This run uses the IHP SG13G2 PDK with a modified .lib file. The gates' delay, capacitance and power values were changed, so the results differ from those of the original IHP SG13G2. The other PDK files (.lef, .gds, wire RC) are unchanged.

$ cat config.mk
export PLATFORM = ihp-sg13g2
export DESIGN_NAME = serial_adder16
export DESIGN_NICKNAME = d
export VERILOG_FILES = /design/src/rtl/serial_adder16.sv
export SDC_FILE = /design/constraint.sdc
export NUM_CORES = 1
export LEC_CHECK = 0
export BUFFER_PORTS_ARGS = -buffer_cell sg13g2_buf_1
export CAP_MARGIN = 25
export CELL_PAD_IN_SITES_DETAIL_PLACEMENT = 0
export CELL_PAD_IN_SITES_GLOBAL_PLACEMENT = 2
export CORE_UTILIZATION = 37
export DETAILED_ROUTE_END_ITERATION = 12
export GPL_ROUTABILITY_DRIVEN = 0
export LIB_FILES = /design/modified/sg13g2_stdcell_typ_1p20V_25C.lib
export PLACE_DENSITY = 0.84
export SETUP_SLACK_MARGIN = 0.1
export SYNTH_ARGS = -nofsm -noshare
export SYNTH_HDL_FRONTEND = slang
export SYNTH_SLANG_ARGS = --single-unit
$ cat constraint.sdc
create_clock -name clk -period 1 [get_ports clk]
set_input_delay 0.1 -clock clk [delete_from_list [all_inputs] [get_ports clk]]
set_output_delay 0.1 -clock clk [all_outputs]
set_load 0.02 [all_outputs]
$ cat src/rtl/serial_adder16.sv
// -----------------------------------------------------------------------------
// serial_adder16
//
// Bit-serial 16-bit unsigned adder built from a single full-adder slice and a
// carry flip-flop. Each operation samples both operands in one LOAD cycle, then
// spends 16 ADD cycles adding one bit pair per clock, LSB first. After the 16th
// ADD cycle the 16-bit sum and carry-out are published as registers and
// `valid` pulses high for one cycle. The block free-runs back-to-back
// operations, so one operation completes every 17 cycles.
//
// Ports
//   sum    out [15:0]  registered sum of the last completed operation
//   cout   out         registered carry-out of the last completed operation
//   a      in  [15:0]  operand 1, sampled only in LOAD
//   b      in  [15:0]  operand 2, sampled only in LOAD
//   clk    in          rising-edge clock
//   rst_n  in          asynchronous active-low reset
//   valid  out         one-cycle pulse: sum/cout were just updated
// -----------------------------------------------------------------------------
module serial_adder16 (
  output logic [15:0] sum,
  output logic        cout,
  input  logic [15:0] a,
  input  logic [15:0] b,
  input  logic        clk,
  input  logic        rst_n,
  output logic        valid
);

  typedef enum logic {
    LOAD = 1'b0,
    ADD  = 1'b1
  } state_t;

  state_t      state_q, state_d;
  logic [15:0] ra_q, ra_d;
  logic [15:0] rb_q, rb_d;
  // Partial-sum shift register. Only 15 bits are stored: the bit produced on
  // the final ADD cycle goes straight into `sum`, so a 16th stored bit would
  // always be shifted out before anyone reads it.
  logic [14:0] sr_q, sr_d;
  logic        c_q, c_d;
  logic [3:0]  cnt_q, cnt_d;
  logic [15:0] sum_q, sum_d;
  logic        cout_q, cout_d;
  logic        valid_q, valid_d;

  logic        bit_s;
  logic        bit_co;

  // One-bit full adder: returns {carry_out, sum}.
  function automatic logic [1:0] full_add(input logic x, input logic y,
                                          input logic ci);
    logic s;
    logic co;
    s  = x ^ y ^ ci;
    co = (x & y) | (x & ci) | (y & ci);
    return {co, s};
  endfunction

  // The single adder slice always works on the current operand LSBs.
  always_comb begin
    {bit_co, bit_s} = full_add(ra_q[0], rb_q[0], c_q);
  end

  always_comb begin
    state_d = state_q;
    ra_d    = ra_q;
    rb_d    = rb_q;
    sr_d    = sr_q;
    c_d     = c_q;
    cnt_d   = cnt_q;
    sum_d   = sum_q;
    cout_d  = cout_q;
    valid_d = 1'b0;

    case (state_q)
      LOAD: begin
        ra_d    = a;
        rb_d    = b;
        c_d     = 1'b0;
        cnt_d   = 4'd0;
        state_d = ADD;
      end

      ADD: begin
        ra_d  = ra_q >> 1;
        rb_d  = rb_q >> 1;
        sr_d  = {bit_s, sr_q[14:1]};
        c_d   = bit_co;
        cnt_d = cnt_q + 4'd1;
        if (cnt_q == 4'd15) begin
          // Last bit: the 15 earlier sum bits sit in sr_q[14:0], LSB at [0].
          sum_d   = {bit_s, sr_q};
          cout_d  = bit_co;
          valid_d = 1'b1;
          state_d = LOAD;
        end
      end

      default: begin
        state_d = LOAD;
      end
    endcase
  end

  always_ff @(posedge clk or negedge rst_n) begin
    if (!rst_n) begin
      state_q <= LOAD;
      ra_q    <= '0;
      rb_q    <= '0;
      sr_q    <= '0;
      c_q     <= 1'b0;
      cnt_q   <= '0;
      sum_q   <= '0;
      cout_q  <= 1'b0;
      valid_q <= 1'b0;
    end else begin
      state_q <= state_d;
      ra_q    <= ra_d;
      rb_q    <= rb_d;
      sr_q    <= sr_d;
      c_q     <= c_d;
      cnt_q   <= cnt_d;
      sum_q   <= sum_d;
      cout_q  <= cout_d;
      valid_q <= valid_d;
    end
  end

  assign sum   = sum_q;
  assign cout  = cout_q;
  assign valid = valid_q;

endmodule

$ cat ihp-sg13g2_excerpts/config.mk
# Some lines of ihp-sg13g2/config.mk
# The design's config.mk overrides what is set with ?=.
export DONT_USE_CELLS += \
sg13g2_lgcp_1 \
sg13g2_sighold \
sg13g2_slgcp_1 \
sg13g2_dfrbp_2
export MIN_ROUTING_LAYER    ?= Metal2
export MAX_ROUTING_LAYER    ?= Metal5
$ cat ihp-sg13g2_excerpts/tech.lef
# Some lines of ihp-sg13g2/lef/sg13g2_tech.lef
LAYER Metal2
  TYPE ROUTING ;
  DIRECTION VERTICAL ;
  PITCH 0.48 ;
  WIDTH 0.20 ;
END Metal2
LAYER Metal3
  TYPE ROUTING ;
  DIRECTION HORIZONTAL ;
  PITCH 0.42 ;
  WIDTH 0.20 ;
END Metal3
LAYER Metal4
  TYPE ROUTING ;
  DIRECTION VERTICAL ;
  PITCH 0.48 ;
  WIDTH 0.20 ;
END Metal4
LAYER Metal5
  TYPE ROUTING ;
  DIRECTION HORIZONTAL ;
  PITCH 0.42 ;
  WIDTH 0.20 ;
END Metal5
# Some lines of ihp-sg13g2/lef/sg13g2_stdcell.lef
SITE CoreSite
  CLASS CORE ;
  SIZE 0.48 BY 3.78 ;
END CoreSite
$ cat ihp-sg13g2_excerpts/setRC.tcl
# Some lines of ihp-sg13g2/setRC.tcl
# kohm/um and pF/um, for estimates until the routed wires are extracted.
set_layer_rc -layer Metal2 -resistance 2.53519E-03 -capacitance 1.69121E-04
set_layer_rc -layer Metal3 -resistance 1.54329E-03 -capacitance 1.82832E-04
set_layer_rc -layer Metal4 -resistance 6.31424E-04 -capacitance 1.66454E-04
set_layer_rc -layer Metal5 -resistance 6.84051E-04 -capacitance 8.57431E-05
set_wire_rc -signal -resistance 2.07259E-03 -capacitance 1.73072E-04
set_wire_rc -clock -resistance 2.48603E-03 -capacitance 1.44812E-04
$ cat ihp-sg13g2_excerpts/modified/cells.lib
/* Modified .lib (not the original IHP SG13G2 values) */
/* An excerpt, not the whole library; the values are the modified ones that the flow read. It holds,
   for a selection of cell families, the type with the most total area after synthesis of run 1.
   Some cells of the worst setup path after layout of run 1 are included. Delay tables are given for
   some arcs of that path, cut to the rows and columns near its slews and loads. Of an arc's
   conditions, only those that set its delay on the path are kept. The other tables are samples, cut
   to their first index points. Everything else is left out. */
/* /design/modified/sg13g2_stdcell_typ_1p20V_25C.lib (modified) */
library (sg13g2_stdcell_typ_1p20V_25C) {
  delay_model : table_lookup;
  capacitive_load_unit (1,pf);
  leakage_power_unit : "1pW";
  time_unit : "1ns";
  voltage_unit : "1V";
  nom_voltage : 1.2;
  power_lut_template (POWER_7x7ds1) {
    variable_1 : input_transition_time;
    variable_2 : total_output_net_capacitance;
  }
  lu_table_template (TIMING_DELAY_7x7ds1) {
    variable_1 : input_net_transition;
    variable_2 : total_output_net_capacitance;
  }
  power_lut_template (passive_POWER_7x1ds1) {
    variable_1 : input_transition_time;
  }
  cell (sg13g2_and2_1) {
    area : 9.072;
    cell_leakage_power : 181.645;
    pin (X) {
      direction : "output";
      function : "(A*B)";
      max_capacitance : 0.3;
    }
    pin (A) {
      direction : "input";
      capacitance : 0.00333075;
    }
    pin (B) {
      direction : "input";
      capacitance : 0.00332232;
    }
  }
  cell (sg13g2_and3_1) {
    area : 12.7008;
    pin (X) {
      direction : "output";
      function : "(A*B*C)";
      max_capacitance : 0.3;
      timing () {
        related_pin : "C";
        timing_sense : positive_unate;
        timing_type : combinational;
        cell_rise (TIMING_DELAY_7x7ds1) {
          index_1 ("0.0186, 0.0966");
          index_2 ("0.001, 0.0234");
          values ( \
            "0.119441, 0.206856", \
            "0.15312, 0.241293" \
          );
        }
      }
    }
    pin (A) {
      direction : "input";
      capacitance : 0.00332179;
    }
    pin (B) {
      direction : "input";
      capacitance : 0.00329388;
    }
    pin (C) {
      direction : "input";
      capacitance : 0.00330445;
    }
  }
  cell (sg13g2_and3_2) {
    area : 12.7008;
    pin (X) {
      direction : "output";
      function : "(A*B*C)";
      max_capacitance : 0.6;
      timing () {
        related_pin : "A";
        timing_sense : positive_unate;
        timing_type : combinational;
        cell_rise (TIMING_DELAY_7x7ds1) {
          index_1 ("0.0186, 0.0966");
          index_2 ("0.001, 0.0468, 0.078");
          values ( \
            "0.129988, 0.232741, 0.285838", \
            "0.170156, 0.273682, 0.326394" \
          );
        }
      }
    }
    pin (A) {
      direction : "input";
      capacitance : 0.00334634;
    }
    pin (B) {
      direction : "input";
      capacitance : 0.00330639;
    }
    pin (C) {
      direction : "input";
      capacitance : 0.00331147;
    }
  }
  cell (sg13g2_buf_8) {
    area : 23.5872;
    cell_leakage_power : 664.982;
    pin (X) {
      direction : "output";
      function : "A";
      max_capacitance : 2.4;
      timing () {
        related_pin : "A";
        timing_sense : positive_unate;
        timing_type : combinational;
        cell_rise (TIMING_DELAY_7x7ds1) {
          index_1 ("0.0186, 0.0966, 0.174");
          index_2 ("0.001, 0.1872, 0.312");
          values ( \
            "0.0653684, 0.150592, 0.201916", \
            "0.109604, 0.196203, 0.247353", \
            "0.138383, 0.22728, 0.27832" \
          );
        }
      }
      internal_power () {
        related_pin : "A";
        rise_power (POWER_7x7ds1) {
          index_1 ("0.0186, 0.0966, 0.174");
          index_2 ("0.001, 0.1872, 0.312");
          values ( \
            "0.0343226, 0.038248, 0.0384466", \
            "0.0336465, 0.0363627, 0.0373019", \
            "0.034069, 0.0357942, 0.0360087" \
          );
        }
      }
    }
    pin (A) {
      direction : "input";
      capacitance : 0.00950802;
    }
  }
  cell (sg13g2_dfrbpq_1) {
    area : 48.9888;
    cell_leakage_power : 627.935;
    pin (Q) {
      direction : "output";
      function : "IQ";
      max_capacitance : 0.3;
    }
    pin (CLK) {
      direction : "input";
      capacitance : 0.00254811;
      internal_power () {
        rise_power (passive_POWER_7x1ds1) {
          index_1 ("0.0186, 0.0966, 0.174");
          values ( \
            "0.0086165, 0.00831519, 0.00833578" \
          );
        }
      }
    }
    pin (D) {
      direction : "input";
      capacitance : 0.00130605;
    }
    pin (RESET_B) {
      direction : "input";
      capacitance : 0.00467973;
    }
    ff (IQ,IQN) {
      clear : "RESET_B'";
      clocked_on : "CLK";
      next_state : "D";
    }
  }
  cell (sg13g2_dfrbpq_2) {
    area : 50.8032;
    pin (Q) {
      direction : "output";
      function : "IQ";
      max_capacitance : 0.6;
      timing () {
        related_pin : "CLK";
        timing_sense : non_unate;
        timing_type : rising_edge;
        cell_rise (TIMING_DELAY_7x7ds1) {
          index_1 ("0.0186, 0.0966");
          index_2 ("0.001, 0.0468");
          values ( \
            "0.185902, 0.265562", \
            "0.227581, 0.307231" \
          );
        }
      }
    }
    pin (CLK) {
      direction : "input";
      capacitance : 0.00255674;
    }
    pin (D) {
      direction : "input";
      capacitance : 0.00130942;
    }
    pin (RESET_B) {
      direction : "input";
      capacitance : 0.00472026;
    }
    ff (IQ,IQN) {
      clear : "RESET_B'";
      clocked_on : "CLK";
      next_state : "D";
    }
  }
  cell (sg13g2_inv_1) {
    area : 5.4432;
    cell_leakage_power : 64.2633;
    pin (Y) {
      direction : "output";
      function : "!(A)";
      max_capacitance : 0.3;
      timing () {
        related_pin : "A";
        timing_sense : negative_unate;
        timing_type : combinational;
        cell_rise (TIMING_DELAY_7x7ds1) {
          index_1 ("0.0186, 0.0966, 0.174");
          index_2 ("0.001, 0.0234");
          values ( \
            "0.0197421, 0.081501", \
            "0.0382401, 0.122284", \
            "0.0474809, 0.154589" \
          );
        }
      }
    }
    pin (A) {
      direction : "input";
      capacitance : 0.00301082;
    }
  }
  cell (sg13g2_mux2_1) {
    area : 18.144;
    cell_leakage_power : 327.631;
    pin (X) {
      direction : "output";
      function : "(!S*A0)+(S*A1)";
      max_capacitance : 0.3;
      timing () {
        related_pin : "S";
        timing_sense : negative_unate;
        timing_type : combinational;
        when : "(A0 * !A1)";
        cell_fall (TIMING_DELAY_7x7ds1) {
          index_1 ("0.0186, 0.0966");
          index_2 ("0.001, 0.0234");
          values ( \
            "0.126132, 0.186262", \
            "0.156513, 0.216577" \
          );
        }
      }
      internal_power () {
        related_pin : "S";
        rise_power (POWER_7x7ds1) {
          index_1 ("0.0186, 0.0966");
          index_2 ("0.001, 0.0234, 0.039");
          values ( \
            "0.00744295, 0.00775504, 0.00777759", \
            "0.00736805, 0.00766432, 0.00771221" \
          );
        }
      }
    }
    pin (A0) {
      direction : "input";
      capacitance : 0.00297519;
    }
    pin (A1) {
      direction : "input";
      capacitance : 0.00308653;
    }
    pin (S) {
      direction : "input";
      capacitance : 0.00540383;
    }
  }
  cell (sg13g2_nand2_1) {
    area : 7.2576;
    cell_leakage_power : 73.121;
    pin (Y) {
      direction : "output";
      function : "!(A*B)";
      max_capacitance : 0.3;
      timing () {
        related_pin : "A";
        timing_sense : negative_unate;
        timing_type : combinational;
        cell_rise (TIMING_DELAY_7x7ds1) {
          index_1 ("0.0186, 0.0966, 0.174");
          index_2 ("0.001, 0.0234");
          values ( \
            "0.031578, 0.120736", \
            "0.0607508, 0.180023", \
            "0.0753092, 0.226998" \
          );
        }
      }
    }
    pin (A) {
      direction : "input";
      capacitance : 0.00294365;
    }
    pin (B) {
      direction : "input";
      capacitance : 0.00303768;
    }
  }
  cell (sg13g2_nor2b_1) {
    area : 9.072;
    cell_leakage_power : 123.745;
    pin (Y) {
      direction : "output";
      function : "!(A+!B_N)";
      max_capacitance : 0.3;
      timing () {
        related_pin : "A";
        timing_sense : negative_unate;
        timing_type : combinational;
        cell_rise (TIMING_DELAY_7x7ds1) {
          index_1 ("0.0186, 0.0966, 0.174");
          index_2 ("0.001, 0.0234, 0.039");
          values ( \
            "0.0551023, 0.262217, 0.402879", \
            "0.0908764, 0.317242, 0.458083", \
            "0.110161, 0.369411, 0.512474" \
          );
        }
      }
    }
    pin (A) {
      direction : "input";
      capacitance : 0.00318659;
    }
    pin (B_N) {
      direction : "input";
      capacitance : 0.00246986;
    }
  }
  cell (sg13g2_o21ai_1) {
    area : 9.072;
    cell_leakage_power : 113.976;
    pin (Y) {
      direction : "output";
      function : "!((A1+A2)*B1)";
      max_capacitance : 0.3;
      timing () {
        related_pin : "A1";
        timing_sense : negative_unate;
        timing_type : combinational;
        cell_rise (TIMING_DELAY_7x7ds1) {
          index_1 ("0.0186, 0.0966");
          index_2 ("0.001, 0.0234");
          values ( \
            "0.0915729, 0.306369", \
            "0.130627, 0.350764" \
          );
        }
      }
    }
    pin (A1) {
      direction : "input";
      capacitance : 0.00306811;
    }
    pin (A2) {
      direction : "input";
      capacitance : 0.00303995;
    }
    pin (B1) {
      direction : "input";
      capacitance : 0.00292076;
    }
  }
  cell (sg13g2_xnor2_1) {
    area : 14.5152;
    cell_leakage_power : 144.128;
    pin (Y) {
      direction : "output";
      function : "!(A^B)";
      max_capacitance : 0.3;
      timing () {
        related_pin : "A";
        timing_sense : non_unate;
        timing_type : combinational;
        cell_rise (TIMING_DELAY_7x7ds1) {
          index_1 ("0.0186, 0.0966");
          index_2 ("0.001, 0.0234, 0.039");
          values ( \
            "0.0609236, 0.208785, 0.309509", \
            "0.0917703, 0.244813, 0.345944" \
          );
        }
      }
    }
    pin (A) {
      direction : "input";
      capacitance : 0.00646506;
    }
    pin (B) {
      direction : "input";
      capacitance : 0.00585156;
    }
  }
}
The following results are with the modified .lib, not the original.
The excerpt's cells in the synthesized netlist of run 1
cells by type
  cell             number  total area (µm²)
  dfrbpq_1         71      3478.2
  mux2_1           62      1124.9
  buf_8            2       47.2
  xnor2_1          3       43.5
  and2_1           4       36.3
  nor2b_1          3       27.2
  and3_1           2       25.4
  nand2_1          3       21.8
  o21ai_1          1       9.1
  inv_1            1       5.4
  other types (3)  8       110.7
  all cells        160     4929.7

Cell delays on the worst setup path of the routed design of run 1
Loads are pin plus wire capacitance. Wire resistance can move a delay away from a plain table lookup.

start of the path
  path kind = register -> register
  clock arrival at the launching flip-flop = 0.4093 ns

arcs
  cell      pins    edge in and out  input wire delay (ns)  input transition (ns)  output load (pF)  arc delay (ns)  output arrival (ns)
  dfrbpq_2  CLK->Q  rise->rise       0.0000                 0.0389                 0.0079            0.2088          0.6180
  and3_1    C->X    rise->rise       0.0000                 0.0346                 0.0066            0.1484          0.7664
  and3_2    A->X    rise->rise       0.0000                 0.0518                 0.0286            0.2089          0.9754
  buf_8     A->X    rise->rise       0.0003                 0.0952                 0.0543            0.1332          1.1089
  mux2_1    S->X    rise->fall       0.0012                 0.0486                 0.0032            0.1436          1.2537

end of the path
  arrival = 1.2537 ns
  required time = 1.2867 ns
  path slack = 0.0330 ns

The following results are with the modified .lib, not the original.
==> results.md, run 1 <==
- Status: complete, but fails checks
- Failing checks: max-fanout violations
- Static leakage: ~460 nW
- Busiest grt layer: Metal2
- Final nets: between 300 and 400
- Crit. Startpoint: cnt_q[0]
- Pre-CTS WS: -0.0158 ns
- Final core occ: 0.524
- PnR worst setup slack: about 0.033 ns
- Vias: between 1500 and 2000
- WP data required: 1.29 ns
- CTS sink cnt: 71
- CTS tree: built
- Initial antenna violation count: 0
- Max-fanout violation count: 1
- Initial Util: 0.379
- Register area share after synthesis: 0.706
- Fmax: ~1.0 GHz
- Full die area: ~23000 um^2
- Seq. cell area: roughly 3500 um^2
- Synth Register Bits: 71
- Tmin final: ~0.97 ns
- CTS Root Buffer Type: buf_4
- Die height: around 150 um
- Tot GR Track Use: 0.0487
- Clock Latency Late Sink: 0.41 ns
- Max-slew violation count: 0
- Synthesized Nets: 194
- Filler Cells Inserted: 697
- Drt drc: 0
- CP Max Fanout: 8
- Reg2reg setup slack: ~0.033 ns
- Crit Reg-Reg Endpoint: sum[12]
- Count of final setup violators: 0
- Row count: 30
- Crit path launch type: flip-flop
- Final Hold Viols: 0
- Worst reg-to-reg path cell count: 4
- IO Pins: 52
- First-pass GRT wire length: approximately 12000 um
- Tcrit/Tclk final: 0.967
- Post-route ant nets: 0
- Die W: 150 um
- Area occupied by multi-input gates: 1320 um^2
- H-tree depth: 4
- Type of the worst min-delay path: input pin to asynchronous set/reset pin
- GR Util Metal2: 0.123
- DP Wirelength: a little over 5000 um
- Worst slew pin tran: around 0.24 ns
- Wire per inst: 24.1 um
- Core area: ~13000 um^2
- Share of cells above drive strength 1: 0.252
- Buffers on Ports: 51
- Origin of the critical flop-to-flop path: cnt_q[0]
- Top post-synthesis cells by area: dfrbpq_1 (71%), mux2_1 (23%), buf_8 (0.96%)
- Synth Warn #: 1
- Number of library cell types mapped by synthesis: 13
- Layout area overhead: 38.2%
- Global Route Metal4 Usage: 0
- Worst EP arrival: about 1.3 ns
- Worst IR drop on VDD: 6.50 mV
- Tap cells: 0
- Routed wire length: between 7000 and 8000 um
- Max_slew headroom: 0.904
- Avg Cell Area, Syn: between 30 and 40 um^2
- Synth top area share: 0.706
- Most frequent cell after synthesis: dfrbpq_1
- Largest net degree at the start of global routing: 17
- ANT cells: 0
- Worst-path clk slew: around 0.04 ns
- MaxCap Viol Count: 0
- Vias per cell: around 5.2
- Worst setup EP type: flip-flop
- 1st-iter DRT viols: 58
- Synth Flop Type: dfrbpq_1
- Clk buf depth: 2
- TritonCTS Buffers: 17
- Synthesized area: 4930 um^2
- Worst Path Class, Setup: flip-flop to flip-flop
- Top cells by count, synth: dfrbpq_1 (71), mux2_1 (62), buf_1 (5)
- Vias in the first global route: 1808
- Crit path to: sum[12]
- Yosys top cell by area: dfrbpq_1
- Metal3 usage: 0.0764
- Clock skew: around 0.0043 ns
- RSZ-0062 raised after global routing: true
- Mapped Cells: 160
- Initial DRT Pass Iterations: 3
- Remaining Overflow, GRT: 0
- P per Cell Area: 871 nW/um^2
[report_power, final]
| group | total [W] | internal (W) | switching [W] |
|---|---|---|---|
| logic | 0.000600 | 0.000409 | 0.000191 |
| clock network | 0.00197 | 0.00123 | 0.000740 |
| registers | 0.00337 | 0.00323 | 0.000145 |
[final cells by class]
cell class	count	share of cell area
flip-flops and latches	71	0.516
repair buffers	116	0.222
multi-input cells	80	0.194
clock buffers	26	0.0671
inverters	1	0.000799
[through the flow]
| stage | hold WS, ns | total power (W) | cell area [um^2] | std cells | setup TNS (ns) |
|---|---|---|---|---|---|
| 2_1_floorplan | 0.208 | 0.00350 | 4930 | 160 | -0.0805 |
| 3_3_place_gp | 0.295 | 0.00369 | 5460 | 234 | 0 |
| 3_5_place_dp | 0.297 | 0.00370 | 5460 | 234 | -0.0600 |
| 4_1_cts | 0.0875 | 0.00580 | 6490 | 293 | 0 |
| 5_1_grt | 0.0871 | 0.00620 | 6810 | 294 | -0.123 |
| 6_report | 0.0891 | 0.00594 | 6810 | 294 | 0 |
[per-layer routing]
| layer | wire (um) | share of wire | vias to the layer above |
|---|---|---|---|
| Metal5 | 0 | 0 | - |
| Metal4 | 21 | 0.0030 | 0 |
| Metal3 | 3050 | 0.43 | 8 |
| Metal2 | 4020 | 0.57 | 638 |
| Metal1 | - | - | 881 |
[cell families after synthesis]
kind of cell | synth area share
flops | 0.706
mux | 0.228
simple gates | 0.0225
buf+inv | 0.0272
xor+xnor | 0.0147
compound gates | 0.00184
[layout by cell type (no fill, tap or decap), types with 2 or more instances in the layout]
master,n
and2_1,4
buf_1,59
buf_2,10
buf_4,4
buf_8,37
dfrbpq_1,50
dfrbpq_2,21
dlygate4sd3_1,32
mux2_1,62
nand2_1,2
nor2b_1,3
xnor2_1,3
xor2_1,2
[state kept, by name, indices dropped and copies added, names as in the netlist]
signal	cells
ra_q	16
sr_q	15
valid	1
sum	16
cnt_q	4
state_q	1
cout	1
c_q	1
rb_q	16
[worst min path at each step]
stage | to | slack (ns) | depth (start not counted)
after floorplan | c_q | 0.21 | 0
after global placement | ra_q[8] | 0.30 | 2
after detailed placement | ra_q[9] | 0.30 | 2
after CTS | rb_q[12] | 0.09 | 2
after global routing | rb_q[12] | 0.09 | 2
final | rb_q[12] | 0.09 | 2
[worst max-delay path: stages, from the launching register on]
cell	delay (ns)
dfrbpq_2	0.21
and3_1	0.15
and3_2	0.21
buf_8	0.13
mux2_1	0.14
[what timing repair did]
| item | 4_1_cts | 5_1_grt |
|---|---|---|
| hold buffers | 32 | 0 |
| gates resized for setup | 16 | 47 |
| endpoints found under the setup margin | 58 | 73 |
| setup buffers | 1 | 1 |
| endpoints found under the hold margin | 32 | 0 |
| pin swaps | 1 | 0 |
| gates cloned | 0 | 0 |
Power figures use the tool's default switching activity.
==> run 2: changes to the inputs <==
--- a/config.mk
+++ b/config.mk
@@ -14,7 +14,8 @@
 export GPL_ROUTABILITY_DRIVEN = 0
 export LIB_FILES = /design/modified/sg13g2_stdcell_typ_1p20V_25C.lib
 export PLACE_DENSITY = 0.84
-export SETUP_SLACK_MARGIN = 0.1
+export SETUP_SLACK_MARGIN = 0.02
+export SLEW_MARGIN = 10
 export SYNTH_ARGS = -nofsm -noshare
 export SYNTH_HDL_FRONTEND = slang
 export SYNTH_SLANG_ARGS = --single-unit
The following results are with the modified .lib, not the original.
==> results.md, run 2 (synthesis results as in run 1) <==
- CTS tree: built
- Static leakage: roughly 460 nW
- Reg2reg setup slack: ~0.035 ns
- Post-route ant nets: 0
- Worst Path Class, Setup: flip-flop to flip-flop
- Buffers on Ports: between 50 and 60
- Remaining Overflow, GRT: 0
- Vias: approximately 1500
- DP Wirelength: 5030 um
- Worst EP arrival: 1.25 ns
- Metal4 Wirelength: around 14 um
- Routed wire length: around 7100 um
- Crit path launch type: flip-flop
- Core area: between 10000 and 15000 um^2
- Failing checks: max-fanout violations
- Wire per inst: ~24 um
- MaxCap Viol Count: 0
- Die W: 150 um
- Crit-path leading delay family: simple AND/OR/NAND/NOR gates
- Share of cells above drive strength 1: 0.119
- Final Hold Viols: 0
- Drt drc: 0
- Clock skew: 0.00518 ns
- 1st-iter DRT viols: 55
- Initial antenna violation count: 0
- CTS sink cnt: 71
- Max_slew headroom: 0.903
- Commonest non-fill, non-tap cells in the layout: buf_1 (77), dfrbpq_1 (69), mux2_1 (62), dlygate4sd3_1 (32), buf_8 (18)
- Worst reg-to-reg path cell count: 4
- WP data required: 1.29 ns
- Worst slew pin tran: 0.244 ns
- Critical path depth: 4
- Critical path's slowest cell: dfrbpq_2
- P per Cell Area: 881 nW/um^2
- Final nets: 320
- ANT cells: 0
- Origin of the critical flop-to-flop path: cnt_q[0]
- Crit Reg-Reg Endpoint: sum[12]
- Layout area overhead: 31.0%
- Tcrit/Tclk final: 0.965
- Die height: 150 um
- Clock Latency Late Sink: about 0.42 ns
- CP Max Fanout: 8
- Type of the worst min-delay path: input pin to asynchronous set/reset pin
- Max stage delay on crit path: about 0.21 ns
- Initial Util: 0.379
- Largest net degree at the start of global routing: 17
- TritonCTS Buffers: 17
- CTS Root Buffer Type: buf_4
- Max-fanout violation count: 1
- Row count: 30
- Clk buf depth: 2
- Commonest non-fill, non-tap cell in the layout: buf_1
- Routed length on Metal2: about 4000 um
- Worst-path clk slew: 0.04 ns
- First-pass GRT wire length: 11700 um
- WP buf/inv: 1
- Max-slew violation count: 0
- Vias per cell: 5.24
- Tot GR Track Use: 0.0486
- Tap cells: 0
- RSZ-0062 raised after global routing: true
- Initial DRT Pass Iterations: 4
- Fmax: around 1.0 GHz
- Final Power: between 0.005 and 0.006 W
- Metal3 WL post-DR: between 3000 and 4000 um
- Worst path cell trace: and3_1 > and3_2 > buf_8 > mux2_1
- IO Pins: between 50 and 60
- Worst IR drop on VDD: approximately 14 mV
- Hold slack: approximately 0.087 ns
- H-tree depth: 4
- Tmin final: between 0.9 and 1 ns
- Worst setup EP type: flip-flop
- Full die area: 22600 um^2
- Vias in the first global route: 1803
- Count of final setup violators: 0
- Status: complete, but fails checks
- Filler Cells Inserted: 731
[run 2: worst max-delay path by stage]
| stage | start | endpoint |
|---|---|---|
| after global placement | cnt_q[2] | sum[9] |
| after detailed placement | cnt_q[2] | sum[11] |
| after global routing | cnt_q[0] | sum[12] |
| after CTS | cnt_q[2] | sum[12] |
| after floorplan | cnt_q[2] | sum[10] |
| final | cnt_q[0] | sum[12] |
[run 2: repair_timing]
| action | CTS | global route |
|---|---|---|
| endpoints found under the hold margin | 32 | 0 |
| pin swaps | 0 | 1 |
| setup buffers | 0 | 1 |
| hold buffers | 32 | 0 |
| setup endpoints to repair | 17 | 37 |
| gates resized for setup | 1 | 3 |
[run 2: cell type report]
type | count | area [um^2] | share of cell area
multi-input cells | 80 | 1320 | 0.204
repair buffers | 115 | 1200 | 0.185
inverters | 1 | 5.44 | 0.000843
clock buffers | 26 | 457 | 0.0708
flip-flops and latches | 71 | 3480 | 0.539
[run 2: layer usage]
layer   global-route usage  up-vias  part of all wire
Metal5                   0        -            0.0011
Metal4                   0        2            0.0020
Metal3              0.0766       11              0.44
Metal2               0.123      642              0.56
Metal1                   -      880                 -
[run 2: stage by stage]
stage	TNS (ns)	worst slack, ns	instance area, um^2	std cells	util
floorplan	-0.0805	-0.0101	4930	160	-
global placement	0	0.00717	5460	234	0.420
detailed placement	-0.0600	-0.0158	5460	234	0.420
CTS	0	0.0246	6440	292	0.495
global route	-0.0907	-0.0120	6460	293	0.497
finish	0	0.0355	6460	293	0.497
[run 2: report_power, final]
| group | switching [W] | internal (W) |
|---|---|---|
| sequential | 0.000112 | 0.00320 |
| combinational | 0.000188 | 0.000222 |
| clock | 0.000743 | 0.00123 |
| total | 0.00104 | 0.00465 |
==> run 3: changes to the inputs <==
--- a/config.mk
+++ b/config.mk
@@ -7,9 +7,9 @@
 export LEC_CHECK = 0
 export BUFFER_PORTS_ARGS = -buffer_cell sg13g2_buf_1
 export CAP_MARGIN = 25
-export CELL_PAD_IN_SITES_DETAIL_PLACEMENT = 0
-export CELL_PAD_IN_SITES_GLOBAL_PLACEMENT = 2
-export CORE_UTILIZATION = 37
+export CELL_PAD_IN_SITES_DETAIL_PLACEMENT = 1
+export CELL_PAD_IN_SITES_GLOBAL_PLACEMENT = 1
+export CORE_UTILIZATION = 42
 export DETAILED_ROUTE_END_ITERATION = 12
 export GPL_ROUTABILITY_DRIVEN = 0
 export LIB_FILES = /design/modified/sg13g2_stdcell_typ_1p20V_25C.lib
The following results are with the modified .lib, not the original.
==> results.md, run 3 (synthesis results as in run 1) <==
- TNS Setup: -0.219 ns
- Failing checks: max-fanout violations, negative setup slack
- Die W: roughly 140 um
- Largest net degree at the start of global routing: 17
- Pre-CTS WS: -0.0568 ns
- Hold slack: ~0.077 ns
- Final nets: 321
- Routed length on Metal2: ~4700 um
- Fmax: ~1 GHz
- Reg2reg setup slack: -0.02 ns
- Row count: 28
- Initial antenna violation count: 0
- P per Cell Area: between 800 and 900 nW/um^2
- Post-route ant nets: 0
- Initial DRT Pass Iterations: 4
- DP Wirelength: approximately 5500 um
- Type of the worst min-delay path: input pin to asynchronous set/reset pin
- Final Hold Viols: 0
- Worst Path Class, Setup: flip-flop to flip-flop
- Tap cells: 0
- MaxCap Viol Count: 0
- Metal4 Wirelength: between 15 and 20 um
- Clock network power share: 0.344
- Share of cells above drive strength 1: 0.119
- Comb power frac: 0.074
- Worst IR drop on VDD: ~6.5 mV
- TritonCTS Buffers: 17
- Core area: between 10000 and 15000 um^2
- WP data required: 1.28 ns
- Wire per inst: 26.9 um
- CTS Root Buffer Type: buf_4
- Commonest non-fill, non-tap cells in the layout: buf_1 (78), dfrbpq_1 (69), mux2_1 (62), dlygate4sd3_1 (32), buf_8 (19)
- CP Max Fanout: 8
- Int Power: approximately 0.0046 W
- IO Pins: 52
- Clock Latency Late Sink: around 0.4 ns
- Tcrit/Tclk final: 1.02
- ANT cells: 0
- Vias in the first global route: roughly 1800
- Area after DPL: 5440 um^2
- CTS tree: built
- NetSw: between 0.001 and 0.0015 W
- First-pass GRT wire length: 12600 um
- Remaining Overflow, GRT: 0
- Initial Util: 0.431
- 1st-iter DRT viols: 34
- Tot GR Track Use: 0.0579
- Static leakage: 350 nW
- Vias: approximately 1600
- PnR worst setup slack: -0.0216 ns
- Commonest non-fill, non-tap cell in the layout: buf_1
- Clk buf depth: 2
- Status: complete, but fails checks
- Max_slew headroom: 0.898
- Final Cell Area: 6470 um^2
- Metal3 WL post-DR: approximately 3200 um
- Full die area: a little over 20000 um^2
- Tmin final: 1.02 ns
- Clock skew: about 0.003 ns
- Die height: ~140 um
- Sequential fraction of design power: 0.582
- Buffers on Ports: roughly 50
- Placed cell count: ~240
- Worst-path clk slew: roughly 0.040 ns
- Worst setup EP type: flip-flop
- Routed wire length: 7900 um
- Vias per cell: 5.34
- H-tree depth: 4
- Max-fanout violation count: 1
- RSZ-0062 raised after global routing: true
- Drt drc: 0
- CTS sink cnt: 71
- Sw Share: 0.183
- Fin cells: approximately 300
- Worst EP arrival: 1.30 ns
- Worst slew pin tran: ~0.26 ns
- Count of final setup violators: 17
- Crit path launch type: flip-flop
- Layout area overhead: 31.2%
- Max-slew violation count: 0
==> run 3: cell types whose count changed in the layout (fill, tap and decap cells not counted) <==
cell,delta
buf_1,+1
buf_8,+1
buf_4,-2
buf_2,+1
==> run 3: layout make-up <==
| cell class | count | area, um^2 |
|---|---|---|
| clock buffer | 26 | 457 |
| fill | 652 | 4960 |
| inverter | 1 | 5.44 |
| multi-input combinational | 80 | 1320 |
| sequential | 71 | 3480 |
| timing repair buffer | 116 | 1210 |
==> run 3: repair_timing <==
item	CTS	global route
hold endpoints to repair	32	0
setup buffers	1	1
resized for setup	6	0
pin swaps	1	0
gates cloned	0	0
endpoints found under the setup margin	16	17
hold buffers	32	0
==> run 3: per-stage QoR <==
step                 util  power (W)
finish              0.566    0.00568
global route        0.566    0.00595
CTS                 0.566    0.00576
detailed placement  0.476    0.00370
global placement    0.476    0.00369
floorplan               -    0.00350
==> run 3: per-layer routing <==
layer,up-vias,global-route usage,share of wire
Metal1,881,-,-
Metal2,685,0.155,0.59
Metal3,4,0.0848,0.40
Metal4,0,0,0.0023
Metal5,-,0,0
==> run 3: path summary, 6_finish.rpt <==
check / startpoint / to / cells past startpoint
worst min register to register: ra_q[3] / ra_q[2] / 1
min in group clk: a[12] / ra_q[12] / 3
worst max-delay path: cnt_q[2] / sum[3] / 4
max in group asynchronous: rst_n / sr_q[13] / 4
worst min-delay path: rst_n / sr_q[4] / 2
worst max register to register: cnt_q[2] / sum[3] / 4
==> run 3: power groups by stage <==
| stage | logic [W] | clock network [W] | registers [W] |
|---|---|---|---|
| after global routing | 0.000471 | 0.00214 | 0.00334 |
| final | 0.000423 | 0.00195 | 0.00331 |
| after floorplan | 0.000112 | 0 | 0.00339 |
| after CTS | 0.000431 | 0.00201 | 0.00331 |
| after detailed placement | 0.000354 | 0 | 0.00335 |
| after global placement | 0.000344 | 0 | 0.00334 |
==> run 3: critical path, stage by stage, from the launching register on <==
cell	delay, ns
dfrbpq_1	0.20
and3_1	0.16
and3_2	0.24
buf_8	0.14
mux2_1	0.14
